Note: the PDK is modified. The flow below ran on IHP SG13G2 with a modified .lib file, in which the cells' delays, pin capacitances and power were randomly rescaled. The results are therefore not those of the original IHP SG13G2. The other PDK files (.lef, .gds, wire RC) are unchanged.

==> src/rtl/ctrl_pkg.sv <==
// Shared types and constants for the I2S APB host: bus ops, phase states,
// default register offsets and status flag positions.
package ctrl_pkg;

   typedef enum logic [1:0] {CFG_WR, STAT_RD, TX_WR, RX_RD} apb_op_t;
   typedef enum logic [1:0] {IDLE, SETUP, ACCESS} apb_state_t;

   localparam logic [31:0] CTRL_OFS_DEF = 32'h0;
   localparam logic [31:0] TX_OFS_DEF   = 32'h4;
   localparam logic [31:0] RX_OFS_DEF   = 32'h8;
   localparam logic [31:0] STAT_OFS_DEF = 32'hC;

   // Status register layout: {Tx_full, Tx_empty, Rx_full, Rx_empty}
   localparam int TXF = 3;
   localparam int TXE = 2;
   localparam int RXF = 1;
   localparam int RXE = 0;

endpackage

==> src/rtl/apb_req_phase.sv <==
// Two-cycle APB requester: a start pulse latches the request, then SETUP and
// ACCESS follow with no wait states; a start during ACCESS chains a new transfer.
module apb_req_phase
   import ctrl_pkg::*;
(
   input  logic        pclk,
   input  logic        preset,
   input  logic        start_i,
   input  logic [31:0] addr_i,
   input  logic        write_i,
   input  logic [31:0] wdata_i,
   input  logic [31:0] prdata_i,
   output apb_state_t  state_o,
   output logic        access_o,
   output logic [31:0] rdata_o,
   output logic [31:0] paddr_o,
   output logic        pwrite_o,
   output logic        penable_o,
   output logic [31:0] pwdata_o
);

   apb_state_t  state_q, state_d;
   logic [31:0] addr_q, wdata_q;
   logic        write_q;

   // NOTE: sequential state uses non-blocking assignments so every flop sees
   // pre-edge values regardless of process ordering.
   always_ff @(posedge pclk) begin
      if (preset) state_q <= IDLE;
      else        state_q <= state_d;
   end

   always_ff @(posedge pclk) begin
      if (preset) begin
         addr_q  <= '0;
         write_q <= 1'b0;
         wdata_q <= '0;
      end else if (start_i) begin
         addr_q  <= addr_i;
         write_q <= write_i;
         wdata_q <= wdata_i;
      end
   end

   // NOTE: combinational blocks assign a default first so no path infers a latch.
   always_comb begin
      state_d = state_q;
      case (state_q)
         IDLE:    if (start_i) state_d = SETUP;
         SETUP:   state_d = ACCESS;
         ACCESS:  state_d = start_i ? SETUP : IDLE;
         default: state_d = IDLE;
      endcase
   end

   always_comb begin
      state_o   = state_q;
      access_o  = (state_q == ACCESS);
      penable_o = access_o;
      paddr_o   = (state_q != IDLE) ? addr_q  : '0;
      pwrite_o  = (state_q != IDLE) ? write_q : 1'b0;
      pwdata_o  = (state_q != IDLE) ? wdata_q : '0;
      rdata_o   = access_o ? prdata_i : '0;
   end

endmodule

==> src/rtl/i2s_apb_host.sv <==
// APB host for the I2S transceiver: schedules config writes, status polls,
// Tx writes and Rx reads, and exposes valid/ready streams to the audio side.
module i2s_apb_host
   import ctrl_pkg::*;
#(
   parameter logic [31:0] OFFSET   = 32'h0,
   parameter logic [31:0] CTRL_OFS = CTRL_OFS_DEF,
   parameter logic [31:0] TX_OFS   = TX_OFS_DEF,
   parameter logic [31:0] RX_OFS   = RX_OFS_DEF,
   parameter logic [31:0] STAT_OFS = STAT_OFS_DEF
) (
   input  logic        pclk,
   input  logic        preset,
   input  logic        cfg_valid,
   input  logic [31:0] cfg_word,
   output logic        cfg_ready,
   input  logic        tx_valid,
   input  logic [31:0] tx_data,
   output logic        tx_ready,
   output logic        rx_valid,
   output logic [31:0] rx_data,
   input  logic        rx_ready,
   output logic [31:0] paddr,
   output logic        pwrite,
   output logic        penable,
   output logic [31:0] pwdata,
   input  logic [31:0] prdata
);

   apb_state_t  state_w;
   logic        access_w, start_d, tx_cand, rx_cand;
   logic [31:0] rdata_w, addr_d, wdata_d;
   apb_op_t     op_q, op_d;
   logic        rr_q, rx_valid_q;
   logic [31:0] rx_data_q;

   always_comb begin
      start_d = 1'b0;
      op_d    = op_q;
      tx_cand = tx_valid && !rdata_w[TXF];
      rx_cand = !rdata_w[RXE] && !rx_valid_q;
      case (state_w)
         IDLE: begin
            if (cfg_valid) begin
               start_d = 1'b1;
               op_d    = CFG_WR;
            end else if (tx_valid || !rx_valid_q) begin
               start_d = 1'b1;
               op_d    = STAT_RD;
            end
         end
         ACCESS: begin
            // rr_q set means Tx was served last, so Rx wins a tie
            if (op_q == STAT_RD) begin
               if (tx_cand && (!rx_cand || !rr_q)) begin
                  start_d = 1'b1;
                  op_d    = TX_WR;
               end else if (rx_cand) begin
                  start_d = 1'b1;
                  op_d    = RX_RD;
               end
            end
         end
         default: ;
      endcase
   end

   always_comb begin
      addr_d  = OFFSET + STAT_OFS;
      wdata_d = '0;
      case (op_d)
         CFG_WR:  begin addr_d = OFFSET + CTRL_OFS; wdata_d = cfg_word; end
         TX_WR:   begin addr_d = OFFSET + TX_OFS;   wdata_d = tx_data;  end
         RX_RD:   addr_d = OFFSET + RX_OFS;
         default: addr_d = OFFSET + STAT_OFS;
      endcase
   end

   always_ff @(posedge pclk) begin
      if (preset) begin
         op_q       <= CFG_WR;
         rr_q       <= 1'b0;
         rx_valid_q <= 1'b0;
         rx_data_q  <= '0;
      end else begin
         if (start_d) op_q <= op_d;
         if (start_d && state_w == ACCESS) rr_q <= (op_d == TX_WR);
         if (access_w && op_q == RX_RD) begin
            rx_valid_q <= 1'b1;
            rx_data_q  <= rdata_w;
         end else if (rx_valid_q && rx_ready) begin
            rx_valid_q <= 1'b0;
         end
      end
   end

   // Ready pulses are suppressed while reset is pending so an abandoned write consumes nothing
   always_comb begin
      cfg_ready = access_w && (op_q == CFG_WR) && !preset;
      tx_ready  = access_w && (op_q == TX_WR)  && !preset;
      rx_valid  = rx_valid_q;
      rx_data   = rx_data_q;
   end

   apb_req_phase u_phase (
      .pclk      (pclk),
      .preset    (preset),
      .start_i   (start_d),
      .addr_i    (addr_d),
      .write_i   ((op_d == CFG_WR) || (op_d == TX_WR)),
      .wdata_i   (wdata_d),
      .prdata_i  (prdata),
      .state_o   (state_w),
      .access_o  (access_w),
      .rdata_o   (rdata_w),
      .paddr_o   (paddr),
      .pwrite_o  (pwrite),
      .penable_o (penable),
      .pwdata_o  (pwdata)
   );

endmodule

==> config.mk <==
export PLATFORM = ihp-sg13g2
export DESIGN_NAME = i2s_apb_host
export DESIGN_NICKNAME = d
export VERILOG_FILES = /design/src/rtl/ctrl_pkg.sv /design/src/rtl/apb_req_phase.sv /design/src/rtl/i2s_apb_host.sv
export SDC_FILE = /design/constraint.sdc
export NUM_CORES = 1
export LEC_CHECK = 0
export ABC_AREA = 0
export ABC_CLOCK_PERIOD_IN_PS = 5900
export BUFFER_PORTS_ARGS = -buffer_cell sg13g2_buf_2
export CAP_MARGIN = 10
export CORE_ASPECT_RATIO = 0.75
export CORE_MARGIN = 20
export CORE_UTILIZATION = 50
export CTS_CLUSTER_DIAMETER = 150
export DETAILED_ROUTE_END_ITERATION = 16
export GPL_TIMING_DRIVEN = 0
export LIB_FILES = /design/modified/sg13g2_stdcell_typ_1p20V_25C.lib
export PLACE_DENSITY_LB_ADDON = 0.1
export SLEW_MARGIN = 20
export SYNTH_ARGS = -nofsm -noshare
export SYNTH_HDL_FRONTEND = slang
export SYNTH_SLANG_ARGS = --single-unit
==> constraint.sdc <==
create_clock -name pclk -period 5.9 [get_ports pclk]
set_input_delay 0.885 -clock pclk [delete_from_list [all_inputs] [get_ports pclk]]
set_output_delay 0.885 -clock pclk [all_outputs]
set_load 0.02 [all_outputs]
==> ihp-sg13g2_excerpts/config.mk <==
# Excerpt of ihp-sg13g2/config.mk
# The design's config.mk overrides what is set with ?=.
export DONT_USE_CELLS += \
sg13g2_lgcp_1 \
sg13g2_sighold \
sg13g2_slgcp_1 \
sg13g2_dfrbp_2
export MIN_ROUTING_LAYER    ?= Metal2
export MAX_ROUTING_LAYER    ?= Metal5
==> ihp-sg13g2_excerpts/tech.lef <==
# Excerpt of ihp-sg13g2/lef/sg13g2_tech.lef
LAYER Metal1
  TYPE ROUTING ;
  DIRECTION HORIZONTAL ;
  PITCH 0.42 ;
  WIDTH 0.16 ;
END Metal1
LAYER Metal2
  TYPE ROUTING ;
  DIRECTION VERTICAL ;
  PITCH 0.48 ;
  WIDTH 0.20 ;
END Metal2
LAYER Metal3
  TYPE ROUTING ;
  DIRECTION HORIZONTAL ;
  PITCH 0.42 ;
  WIDTH 0.20 ;
END Metal3
LAYER Metal4
  TYPE ROUTING ;
  DIRECTION VERTICAL ;
  PITCH 0.48 ;
  WIDTH 0.20 ;
END Metal4
LAYER Metal5
  TYPE ROUTING ;
  DIRECTION HORIZONTAL ;
  PITCH 0.42 ;
  WIDTH 0.20 ;
END Metal5
# Excerpt of ihp-sg13g2/lef/sg13g2_stdcell.lef
SITE CoreSite
  CLASS CORE ;
  SIZE 0.48 BY 3.78 ;
END CoreSite
==> ihp-sg13g2_excerpts/setRC.tcl <==
# Excerpt of ihp-sg13g2/setRC.tcl
# kohm/um and pF/um, for estimates until the routed wires are extracted.
set_layer_rc -layer Metal2 -resistance 2.53519E-03 -capacitance 1.69121E-04
set_layer_rc -layer Metal3 -resistance 1.54329E-03 -capacitance 1.82832E-04
set_layer_rc -layer Metal4 -resistance 6.31424E-04 -capacitance 1.66454E-04
set_layer_rc -layer Metal5 -resistance 6.84051E-04 -capacitance 8.57431E-05
set_wire_rc -signal -resistance 2.07259E-03 -capacitance 1.73072E-04
set_wire_rc -clock -resistance 2.48603E-03 -capacitance 1.44812E-04
==> ihp-sg13g2_excerpts/modified/cells.lib <==
/* Modified .lib (not the original IHP SG13G2 values) */
/* An excerpt, not the whole library; the values are the modified ones that the flow read. It holds,
   for a selection of cell families, the type with the most instances after synthesis of run 1. It
   also covers part of the worst setup path after layout of run 1. Delay tables are given for some
   arcs of that path, cut to the rows and columns near its slews and loads. The other tables are
   samples, cut to their first index points. Everything else is left out. */
/* /design/modified/sg13g2_stdcell_typ_1p20V_25C.lib (modified) */
library (sg13g2_stdcell_typ_1p20V_25C) {
  delay_model : table_lookup;
  capacitive_load_unit (1,pf);
  leakage_power_unit : "1pW";
  time_unit : "1ns";
  voltage_unit : "1V";
  nom_voltage : 1.2;
  power_lut_template (POWER_7x7ds1) {
    variable_1 : input_transition_time;
    variable_2 : total_output_net_capacitance;
  }
  lu_table_template (TIMING_DELAY_7x7ds1) {
    variable_1 : input_net_transition;
    variable_2 : total_output_net_capacitance;
  }
  power_lut_template (passive_POWER_7x1ds1) {
    variable_1 : input_transition_time;
  }
  cell (sg13g2_a21oi_1) {
    area : 9.072;
    cell_leakage_power : 160.268;
    pin (Y) {
      direction : "output";
      function : "!((A1*A2)+B1)";
      timing () {
        related_pin : "A1";
        timing_sense : negative_unate;
        timing_type : combinational;
        cell_rise (TIMING_DELAY_7x7ds1) {
          index_1 ("0.0186, 0.0966");
          index_2 ("0.001, 0.0234, 0.039");
          values ( \
            "0.0722417, 0.275203, 0.413853", \
            "0.111878, 0.325189, 0.464493" \
          );
        }
      }
    }
    pin (A1) {
      direction : "input";
      capacitance : 0.00334545;
    }
    pin (A2) {
      direction : "input";
      capacitance : 0.00338493;
    }
    pin (B1) {
      direction : "input";
      capacitance : 0.0031949;
    }
  }
  cell (sg13g2_and2_1) {
    area : 9.072;
    cell_leakage_power : 138.986;
    pin (X) {
      direction : "output";
      function : "(A*B)";
      timing () {
        related_pin : "B";
        timing_sense : positive_unate;
        timing_type : combinational;
        cell_rise (TIMING_DELAY_7x7ds1) {
          index_1 ("0.174, 0.3294");
          index_2 ("0.001, 0.0234");
          values ( \
            "0.133917, 0.211122", \
            "0.167058, 0.247014" \
          );
        }
      }
      internal_power () {
        related_pin : "B";
        rise_power (POWER_7x7ds1) {
          index_1 ("0.0186, 0.0966");
          index_2 ("0.001, 0.0234, 0.039");
          values ( \
            "0.00437045, 0.00459555, 0.00459687", \
            "0.00423257, 0.00443407, 0.00448795" \
          );
        }
      }
    }
    pin (A) {
      direction : "input";
      capacitance : 0.0031782;
    }
    pin (B) {
      direction : "input";
      capacitance : 0.00317015;
    }
  }
  cell (sg13g2_buf_1) {
    area : 7.2576;
    cell_leakage_power : 193.055;
    pin (X) {
      direction : "output";
      function : "A";
    }
    pin (A) {
      direction : "input";
      capacitance : 0.002535;
    }
  }
  cell (sg13g2_buf_2) {
    area : 9.072;
    pin (X) {
      direction : "output";
      function : "A";
      timing () {
        related_pin : "A";
        timing_sense : positive_unate;
        timing_type : combinational;
        cell_rise (TIMING_DELAY_7x7ds1) {
          index_1 ("0.0186, 0.0966");
          index_2 ("0.001, 0.0468, 0.078");
          values ( \
            "0.081299, 0.182993, 0.246452", \
            "0.135587, 0.238848, 0.302238" \
          );
        }
      }
    }
    pin (A) {
      direction : "input";
      capacitance : 0.00293357;
    }
  }
  cell (sg13g2_dfrbpq_1) {
    area : 48.9888;
    cell_leakage_power : 520.726;
    pin (Q) {
      direction : "output";
      function : "IQ";
      timing () {
        related_pin : "CLK";
        timing_sense : non_unate;
        timing_type : rising_edge;
        cell_rise (TIMING_DELAY_7x7ds1) {
          index_1 ("0.0186, 0.0966, 0.174");
          index_2 ("0.001, 0.0234, 0.039");
          values ( \
            "0.284488, 0.403232, 0.482067", \
            "0.352867, 0.472658, 0.551704", \
            "0.399585, 0.519155, 0.598181" \
          );
        }
      }
    }
    pin (CLK) {
      direction : "input";
      capacitance : 0.0034898;
      internal_power () {
        rise_power (passive_POWER_7x1ds1) {
          index_1 ("0.0186, 0.0966");
          values ( \
            "0.00629668, 0.00607648" \
          );
        }
      }
    }
    pin (D) {
      direction : "input";
      capacitance : 0.00178872;
    }
    pin (RESET_B) {
      direction : "input";
      capacitance : 0.00640919;
    }
    ff (IQ,IQN) {
      clear : "RESET_B'";
      clocked_on : "CLK";
      next_state : "D";
    }
  }
  cell (sg13g2_inv_1) {
    area : 5.4432;
    cell_leakage_power : 107.105;
    pin (Y) {
      direction : "output";
      function : "!(A)";
      timing () {
        related_pin : "A";
        timing_sense : negative_unate;
        timing_type : combinational;
        cell_rise (TIMING_DELAY_7x7ds1) {
          index_1 ("0.0186, 0.0966");
          index_2 ("0.001, 0.0234, 0.039");
          values ( \
            "0.0199478, 0.08235, 0.124293", \
            "0.0386384, 0.123558, 0.167172" \
          );
        }
      }
    }
    pin (A) {
      direction : "input";
      capacitance : 0.00237998;
    }
  }
  cell (sg13g2_nand2_1) {
    area : 7.2576;
    cell_leakage_power : 95.0574;
    pin (Y) {
      direction : "output";
      function : "!(A*B)";
      timing () {
        related_pin : "A";
        timing_sense : negative_unate;
        timing_type : combinational;
        cell_rise (TIMING_DELAY_7x7ds1) {
          index_1 ("0.0186, 0.0966");
          index_2 ("0.001, 0.0234, 0.039");
          values ( \
            "0.0256713, 0.0981521, 0.147008", \
            "0.0493873, 0.14635, 0.196949" \
          );
        }
      }
      internal_power () {
        related_pin : "B";
        rise_power (POWER_7x7ds1) {
          index_1 ("0.0186, 0.0966");
          index_2 ("0.001, 0.0234, 0.039");
          values ( \
            "0.00122762, 0.00132047, 0.00130493", \
            "0.00113161, 0.0012348, 0.00123807" \
          );
        }
      }
    }
    pin (A) {
      direction : "input";
      capacitance : 0.00236646;
    }
    pin (B) {
      direction : "input";
      capacitance : 0.00244206;
    }
  }
  cell (sg13g2_nor2_1) {
    area : 7.2576;
    cell_leakage_power : 83.7527;
    pin (Y) {
      direction : "output";
      function : "!(A+B)";
      timing () {
        related_pin : "A";
        timing_sense : negative_unate;
        timing_type : combinational;
        cell_rise (TIMING_DELAY_7x7ds1) {
          index_1 ("0.0186, 0.0966");
          index_2 ("0.001, 0.0234, 0.039");
          values ( \
            "0.0532738, 0.219605, 0.333624", \
            "0.0833255, 0.259131, 0.373534" \
          );
        }
      }
    }
    pin (A) {
      direction : "input";
      capacitance : 0.00367922;
    }
    pin (B) {
      direction : "input";
      capacitance : 0.00353206;
    }
  }
  cell (sg13g2_o21ai_1) {
    area : 9.072;
    cell_leakage_power : 264.678;
    pin (Y) {
      direction : "output";
      function : "!((A1+A2)*B1)";
      timing () {
        related_pin : "A1";
        timing_sense : negative_unate;
        timing_type : combinational;
        cell_rise (TIMING_DELAY_7x7ds1) {
          index_1 ("0.0186, 0.0966");
          index_2 ("0.001, 0.0234, 0.039");
          values ( \
            "0.0989254, 0.330968, 0.489856", \
            "0.141115, 0.378927, 0.538235" \
          );
        }
      }
    }
    pin (A1) {
      direction : "input";
      capacitance : 0.00350641;
    }
    pin (A2) {
      direction : "input";
      capacitance : 0.00347422;
    }
    pin (B1) {
      direction : "input";
      capacitance : 0.00333802;
    }
  }
  cell (sg13g2_or2_1) {
    area : 9.072;
    cell_leakage_power : 229.79;
    pin (X) {
      direction : "output";
      function : "(A+B)";
      timing () {
        related_pin : "B";
        timing_sense : positive_unate;
        timing_type : combinational;
        cell_rise (TIMING_DELAY_7x7ds1) {
          index_1 ("0.0966, 0.174, 0.3294");
          index_2 ("0.001, 0.0234");
          values ( \
            "0.105365, 0.186278", \
            "0.131507, 0.213449", \
            "0.167655, 0.25383" \
          );
        }
      }
    }
    pin (A) {
      direction : "input";
      capacitance : 0.00246875;
    }
    pin (B) {
      direction : "input";
      capacitance : 0.00229712;
    }
  }
  cell (sg13g2_tiehi) {
    area : 7.2576;
    cell_leakage_power : 65.6147;
    pin (L_HI) {
      direction : "output";
      function : "1";
    }
  }
}
# results with the modified .lib
; Cells and area after synthesis of run 1, for the excerpt's cell types
[synth_cells_by_type]
columns = cell_type, count, area_um2
row1 = nand2_1, 100, 725.8
row2 = dfrbpq_1, 72, 3527.2
row3 = and2_1, 67, 607.8
row4 = buf_1, 54, 391.9
row5 = o21ai_1, 38, 344.7
row6 = a21oi_1, 37, 335.7
row7 = nor2_1, 8, 58.1
row8 = buf_2, 7, 63.5
row9 = inv_1, 6, 32.7
row10 = or2_1, 3, 27.2
row11 = tiehi, 1, 7.3
row12 = types not in the excerpt (14), 56, 642.9
row13 = all cells, 449, 6764.7

; Worst setup path after layout of run 1, arc by arc
; Extracted parasitics: loads include the wires, and delays are computed at the effective capacitance, not at the whole load.
[layout_launch]
kind = register to output
launch_clock_arrival_ns = 0.5355
[layout_arcs]
columns = cell_type, pins, edge_in_out, input_wire_delay_ns, in_slew_ns, load_pF, arc_delay_ns, out_arrival_ns
row1 = dfrbpq_1, CLK -> Q, rise -> rise, 0.0000, 0.0564, 0.0195, 0.4161, 0.9516
row2 = or2_1, B -> X, rise -> rise, 0.0002, 0.1578, 0.0073, 0.1489, 1.1006
row3 = buf_1, A -> X, rise -> rise, 0.0001, 0.0520, 0.0135, 0.1459, 1.2466
row4 = buf_1, A -> X, rise -> rise, 0.0001, 0.0920, 0.0408, 0.2835, 1.5302
row5 = buf_1, A -> X, rise -> rise, 0.0007, 0.2487, 0.0184, 0.2478, 1.7787
row6 = buf_1, A -> X, rise -> rise, 0.0002, 0.1247, 0.0434, 0.3084, 2.0873
row7 = and2_1, B -> X, rise -> rise, 0.0002, 0.2638, 0.0044, 0.1650, 2.2525
row8 = buf_2, A -> X, rise -> rise, 0.0000, 0.0405, 0.0313, 0.1635, 2.4160
[layout_capture]
arrival_time_ns = 2.4170
t_required_ns = 5.0150
path_slack_ns = 2.5980

# results with the modified .lib
==> implementation parameters, run 1 <==
Parameter                              Value

Cells and area
  Layout overhead on the synthesized area ... 44.1%
  Final Net Count ... ~870
  Number of cells in the finished layout apart from fillers ... 773
  Share of the core filled with cells ... 77.1%
  Diode count ... 0
  Filler cell count ... between 500 and 600
  Fraction of layout cells with a size suffix above 1 ... 26.6%

Synth
  Summed instance area of the synthesized netlist ... 0.00677 sq mm
  Synthesis-stage register bit count ... 72
  Sequential-to-total area share from yosys stat ... a little over half
  Cell types with the highest counts after synthesis ... 100 x sg13g2_nand2_1, 72 x sg13g2_dfrbpq_1, 67 x sg13g2_and2_1, 54 x sg13g2_buf_1, 38 x sg13g2_o21ai_1
  Warning count from the yosys run ... 1
  Post-synthesis area per instance ... 15.1 sq um
  Number of distinct library cells after synthesis ... 25
  Area share of the largest cell type after synthesis ... 52.1%
  Largest cells by area after synthesis ... sg13g2_dfrbpq_1 52%, sg13g2_nand2_1 11%, sg13g2_and2_1 9.0%
  Top-count cell post-synth ... sg13g2_nand2_1
  Area leader, netlist ... sg13g2_dfrbpq_1
  Synthesized instance count ... about 450
  Main flop type after synthesis ... sg13g2_dfrbpq_1

Status
  Status ... finished, violations left
  Failing checks ... fanout limit

CTS
  TritonCTS sink count ... around 70
  Longest Clk Path Bufs ... 2
  Number of instances resized during post-cts repair ... 0
  Number of buffers created by CTS ... 17
  Post-CTS setup buffer count ... 0
  Post-CTS Hold Fix Bufs ... 0
  Clock tree root driver cell ... sg13g2_buf_4
  Number of levels the H-tree was split into ... 4
  Reg clk slew, reported paths ... approximately 60 ps
  Clock latency reported for the late side of the worst-skew pair ... 540 ps
  Clock tree from TritonCTS ... built

Worst setup path
  Number of cell instances on the worst register-to-register path ... 8
  Kind of start point of the critical path ... flop
  Most common cell on crit path ... sg13g2_buf_1
  Stage delay of the slowest cell on the critical path ... between 400 and 500 ps
  Crit path DAT ... 2420 ps
  Critical setup path kind ... reg2out
  Cells along the critical path ... or2_1 -> buf_1 -> buf_1 -> buf_1 -> buf_1 -> and2_1 -> buf_2
  Critical Path Fanout Max ... 8
  Worst EP required ... 5020 ps
  Cell at the slowest stage of the critical path ... sg13g2_dfrbpq_1
  Critical Path End Type ... output port

Floorplan
  TAP cells ... 0
  Chip width ... 174 um
  Full die area ... about 0.025 sq mm
  Floorplan row count ... 25
  Floorplan die height ... 141 um
  Core box area ... approximately 0.013 sq mm
  Total I/O pin count ... approximately 200
  Starting Density ... 53.5%

STA
  Minimum hold slack ... about 520 ps
  Number of max-fanout violations in the final report ... 1
  Actual slew at the worst max-slew pin ... 528 ps
  Final period utilization ... a little under three fifths
  Minimum clock period after layout ... 3300 ps
  Unrepaired setup endpoints after global routing ... no
  Max Clock Skew ... ~5.7 ps
  Maximum clock frequency ... between 300 and 400 MHz
  Max-Slew Margin vs Limit ... 78.9%
  Hold Violations, Final ... 0
  Final setup TNS ... 0 ps
  Max Transition Viols Final ... 0
  Worst setup margin ... 2600 ps
  Number of endpoints failing setup at the final stage ... 0

Routing
  Metal3 Wirelength ... between 8000 and 9000 um
  Number of vias per cell after detailed routing ... 5.02
  DR WL/cell ... 24.2 um
  Number of nets with antenna violations after detailed routing ... 0
  Routed via count ... 3,877
  First-iteration detailed-routing DRC count ... 184
  Wire length reported by the detailed router ... about 19,000 um
  Metal4 Routed Length ... between 400 and 500 um
  First-pass detailed-route iteration total ... 4
  Metal2 Wirelength ... 9610 um
  Number of design rule violations left after detail routing ... 0

Global routing
  Initial antenna violation count ... 0
  Global-route wire length before repair ... 27,800 um
  Global-route total usage across every layer ... 10.2%
  Overflow after GRT ... 0
  Vias in the first global route ... 4,046
  Maximum number of pins on one net before global-route repair ... 17

Place
  Last weighted congestion value of the routability-driven placer ... just over 0.6
  Setup Slack @ Placement ... 2890 ps
  DPL Wire Length ... 15,700 um
  Post-placement cell count ... 748
  Port-buffer cells ... 170

Hold path
  Instance count along the most critical hold path ... 2
  Path type of the worst min-delay path ... reg2reg

Power
  Maximum VDD drop ... 4.24 mV
  Total power density per cell area ... between 80 and 90 mW/mm^2
  P_leak ... 313 nW

Flow run
  Reported max-cap violation count ... 0
[cell families (layout without fill, tap and decap cells)]
logic type	count (synthesis)	count (layout)	synth area share [%]
other	2	102	0.215
buffers and inverters	71	295	8.48
AND/OR/NAND/NOR	194	194	23.4
AO/OA/AOI/OAI	110	110	15.8
flip-flops	72	72	52.1
[critical path, delay by kind of cell, from the launching register on]
family / cells / cell delay, ps
buffers and inverters: 5 / 1150
and+or+nand+nor: 2 / 320
DFF: 1 / 420
[routing by layer]
layer | GRT usage [%] | share of wire [%] | up-vias
Metal5 | 0 | 0 | -
Metal4 | 0.0938 | 2.4 | 0
Metal3 | 16.8 | 46 | 79
Metal2 | 25.1 | 51 | 1748
Metal1 | - | - | 2050
[cell usage in the layout (no fill, tap or decap), drive strengths merged, types with 3 or more instances in the layout]
master	netlist	final
o21ai	38	38
nand2	100	100
tiehi	1	72
nand2b	3	3
a22oi	32	32
nor2	8	8
dfrbpq	72	72
buf	65	289
tielo	1	30
or2	3	3
a21oi	37	37
inv	6	6
nor3	4	4
and2	67	67
[report_power, final]
group | switching, W | total, W | internal [W]
sequential | 0.00000766 | 0.000397 | 0.000390
combinational | 0.0000792 | 0.000110 | 0.0000309
clock | 0.000157 | 0.000289 | 0.000132
total | 0.000244 | 0.000797 | 0.000552
[layout make-up]
cell class              count  area (sq um)  area share [%]
repair buffers            199          1750            18.0
multi-input cells         304          2650            27.2
plain buffers              65           541            5.54
tie cells                 102           740            7.59
clock buffers              25           508            5.21
flip-flops and latches     72          3530            36.2
inverters                   6          32.7           0.335
[path summary, 6_finish.rpt]
path | startpoint | slack, ps | to
worst max-delay path | u_phase.state_o[1]$_SDFFE_PP0P_ | 2600 | pwdata[3]
worst min-delay path | u_phase.wdata_q[19]$_SDFFE_PP0P_ | 520 | u_phase.wdata_q[19]$_SDFFE_PP0P_
worst min register to register | u_phase.wdata_q[19]$_SDFFE_PP0P_ | 520 | u_phase.wdata_q[19]$_SDFFE_PP0P_
worst max register to register | u_phase.addr_q[3]$_SDFFE_PP0P_ | 3330 | u_phase.wdata_q[20]$_SDFFE_PP0P_
[sequential cells by signal (all words and copies together) (netlist names)]
register / cells
rx_valid: 1
u_phase.wdata_q: 32
rr_q: 1
rx_data: 32
u_phase.state_o: 2
u_phase.addr_q: 2
op_q: 1
u_phase.write_q: 1
[per-stage QoR]
step	cell area (sq um)	power, W
after floorplan	7490	0.000468
after detailed placement	9240	0.000511
after global routing	9750	0.000832
after CTS	9750	0.000798
final	9750	0.000797
after global placement	9030	0.000502
Note: power is estimated with default switching activity, not from simulation.
==> run 2, diff against run 1 <==
- ABC_CLOCK_PERIOD_IN_PS: 5900 -> 3100
- CORE_UTILIZATION: 50 -> 48
- clock period: 5.9 -> 3.1 ns (I/O delays scaled with it)
# results with the modified .lib
==> run 2 against run 1 <==
The flow still finishes with violations (fanout limit). Via count decreased by 3.9%. Flip-flop and latch count unchanged. Cell area unchanged. Register-to-register slack got worse by 2800 ps. Critical path depth unchanged.
==> implementation parameters, run 2 (same netlist as run 1, synthesis figures left out) <==
Parameter                              Value

STA
  Hold Violations, Final ... 0 (unchanged)
  Minimum hold slack ... 201 ps (-317 ps)
  Unrepaired setup endpoints after global routing ... no
  Number of endpoints failing setup at the final stage ... 0 (unchanged)
  Maximum clock frequency ... 353 MHz
  Minimum clock period after layout ... 2840 ps
  Number of max-fanout violations in the final report ... 1 (unchanged)
  Final period utilization ... 91.5%
  Actual slew at the worst max-slew pin ... 620 ps (+91.7 ps)
  Max-Slew Margin vs Limit ... 75.3% (-3.7 points)
  Max Clock Skew ... 5.23 ps (-0.514 ps)
  Final setup TNS ... 0 ps (unchanged)
  Max Transition Viols Final ... 0 (unchanged)

CTS
  Reg clk slew, reported paths ... 60 ps (about the same)
  Number of instances resized during post-cts repair ... 0 (unchanged)
  Clock tree from TritonCTS ... built
  Longest Clk Path Bufs ... 2 (unchanged)
  Post-CTS Hold Fix Bufs ... 0 (unchanged)
  Clock latency reported for the late side of the worst-skew pair ... 530 ps (about the same)
  Number of levels the H-tree was split into ... 4 (unchanged)
  Post-CTS setup buffer count ... 0 (unchanged)
  TritonCTS sink count ... 72 (unchanged)
  Clock tree root driver cell ... sg13g2_buf_4
  Number of buffers created by CTS ... 17 (unchanged)

Cells and area
  Highest-count cells in the layout ignoring fill and taps ... 177 x sg13g2_buf_2, 100 x sg13g2_nand2_1, 83 x sg13g2_buf_1
  Fraction of layout cells with a size suffix above 1 ... 26.6% (unchanged)
  Final Net Count ... 868 (unchanged)
  Most common cell after layout, fill and taps aside ... sg13g2_buf_2
  Layout overhead on the synthesized area ... 44.1% (unchanged)
  Diode count ... 0 (unchanged)

Hold path
  Path type of the worst min-delay path ... in2reg
  Startpoint of the worst hold path ... prdata[7]
  Instance count along the most critical hold path ... 3 (+1)

Routing
  First-pass detailed-route iteration total ... 4 (unchanged)
  Number of vias per cell after detailed routing ... 4.82 (-3.9%)
  Number of design rule violations left after detail routing ... 0 (unchanged)
  First-iteration detailed-routing DRC count ... 153 (-17%)
  DR WL/cell ... 23.6 um (-2.4%)
  Routed via count ... 3,724 (-3.9%)
  Number of nets with antenna violations after detailed routing ... 0 (unchanged)
  Wire length reported by the detailed router ... 18,200 um (-2.4%)

Place
  Port-buffer cells ... 170 (unchanged)
  Last weighted congestion value of the routability-driven placer ... 0.589 (-2.7%)
  DPL Wire Length ... 15,500 um (-1.5%)

Floorplan
  Floorplan row count ... 26 (+4.0%)
  Chip width ... 177 um (+1.6%)
  Floorplan die height ... 143 um (+1.5%)
  Full die area ... 0.0253 sq mm (+3.1%)
  Total I/O pin count ... 202 (unchanged)
  Core box area ... 0.0134 sq mm (+6.2%)
  TAP cells ... 0 (unchanged)
  Starting Density ... 50.3% (-3.1 points)

Worst setup path
  Number of cell instances on the worst register-to-register path ... 7 (-1)
  Kind of start point of the critical path ... flop
  Critical Path Fanout Max ... 8 (unchanged)
  Reg2reg start ... rx_valid$_SDFFE_PP0P_
  Critical Path End Type ... output port
  Worst EP required ... 2630 ps (-2390 ps)
  Crit path DAT ... 2370 ps (-50 ps)
  Worst Setup SP ... u_phase.state_o[1]$_SDFFE_PP0P_
  Critical setup path kind ... reg2out

Global routing
  Vias in the first global route ... 4,038 (-0.20%)
  Maximum number of pins on one net before global-route repair ... 17 (unchanged)
  Global-route wire length before repair ... 27,400 um (-1.4%)
  Overflow after GRT ... 0 (unchanged)
  Global-route total usage across every layer ... 9.77% (-0.47 points)
  Initial antenna violation count ... 0 (unchanged)

Power
  Total power density per cell area ... 155 mW/mm^2 (+90%)
  P_leak ... 362 nW (+16%)
  Maximum VDD drop ... 8.68 mV (+100%)

Status
  Status ... finished, violations left
  Failing checks ... fanout limit

Flow run
  Reported max-cap violation count ... 0 (unchanged)
==> run 2: cell counts in the layout (fill, tap and decap cells not counted) <==
Identical to the previous run, type by type.
==> run 2: per-stage QoR <==
step / std cells / worst slack, ps / area, sq um / util, % / total power, W
4_1_cts: 773 / 209 / 9750 / 72.5 / 0.00152
3_5_place_dp: 748 / 450 / 9240 / 68.8 / 0.000972
6_report: 773 / 264 / 9750 / 72.5 / 0.00151
3_3_place_gp: 719 / 679 / 9030 / 67.2 / 0.000957
5_1_grt: 773 / 26.0 / 9750 / 72.5 / 0.00158
2_1_floorplan: 549 / 1200 / 7490 / - / 0.000890
==> run 2: final cells by class <==
type / count / area [sq um]
multi-input combinational: 304 / 2650
timing repair buffer: 199 / 1750
fill: 681 / 3690
buffer: 65 / 541
tie: 102 / 740
clock buffer: 25 / 508
inverter: 6 / 32.7
sequential: 72 / 3530
==> run 2: power breakdown <==
| part | internal (W) | total [W] | switching, W |
|---|---|---|---|
| Clock | 0.000250 | 0.000547 | 0.000297 |
| Combinational | 0.0000588 | 0.000207 | 0.000148 |
| Sequential | 0.000742 | 0.000756 | 0.0000147 |
==> run 2: worst paths after layout <==
| path | end | slack (ps) |
|---|---|---|
| worst max-delay path | pwdata[27] | 260 |
| worst max register to register | u_phase.wdata_q[24]$_SDFFE_PP0P_ | 580 |
| worst min-delay path | rx_data[7]$_SDFFE_PP0P_ | 200 |
| worst min register to register | u_phase.wdata_q[2]$_SDFFE_PP0P_ | 520 |
==> run 2: worst max-delay path, stage by stage (launching register included) <==
cell and delay (ps):
sg13g2_dfrbpq_1 410, sg13g2_or2_1 140, sg13g2_buf_1 150, sg13g2_buf_1 280
sg13g2_buf_1 240, sg13g2_buf_1 300, sg13g2_and2_1 170, sg13g2_buf_2 160
==> run 2: layer usage <==
layer	global-route usage, %	wire, um	vias up	part of all wire [%]
Metal5	0	0	-	0
Metal2	23.9	9500	1611	52
Metal1	-	-	2058	-
Metal3	16.1	8390	55	46
Metal4	0.0740	343	0	1.9
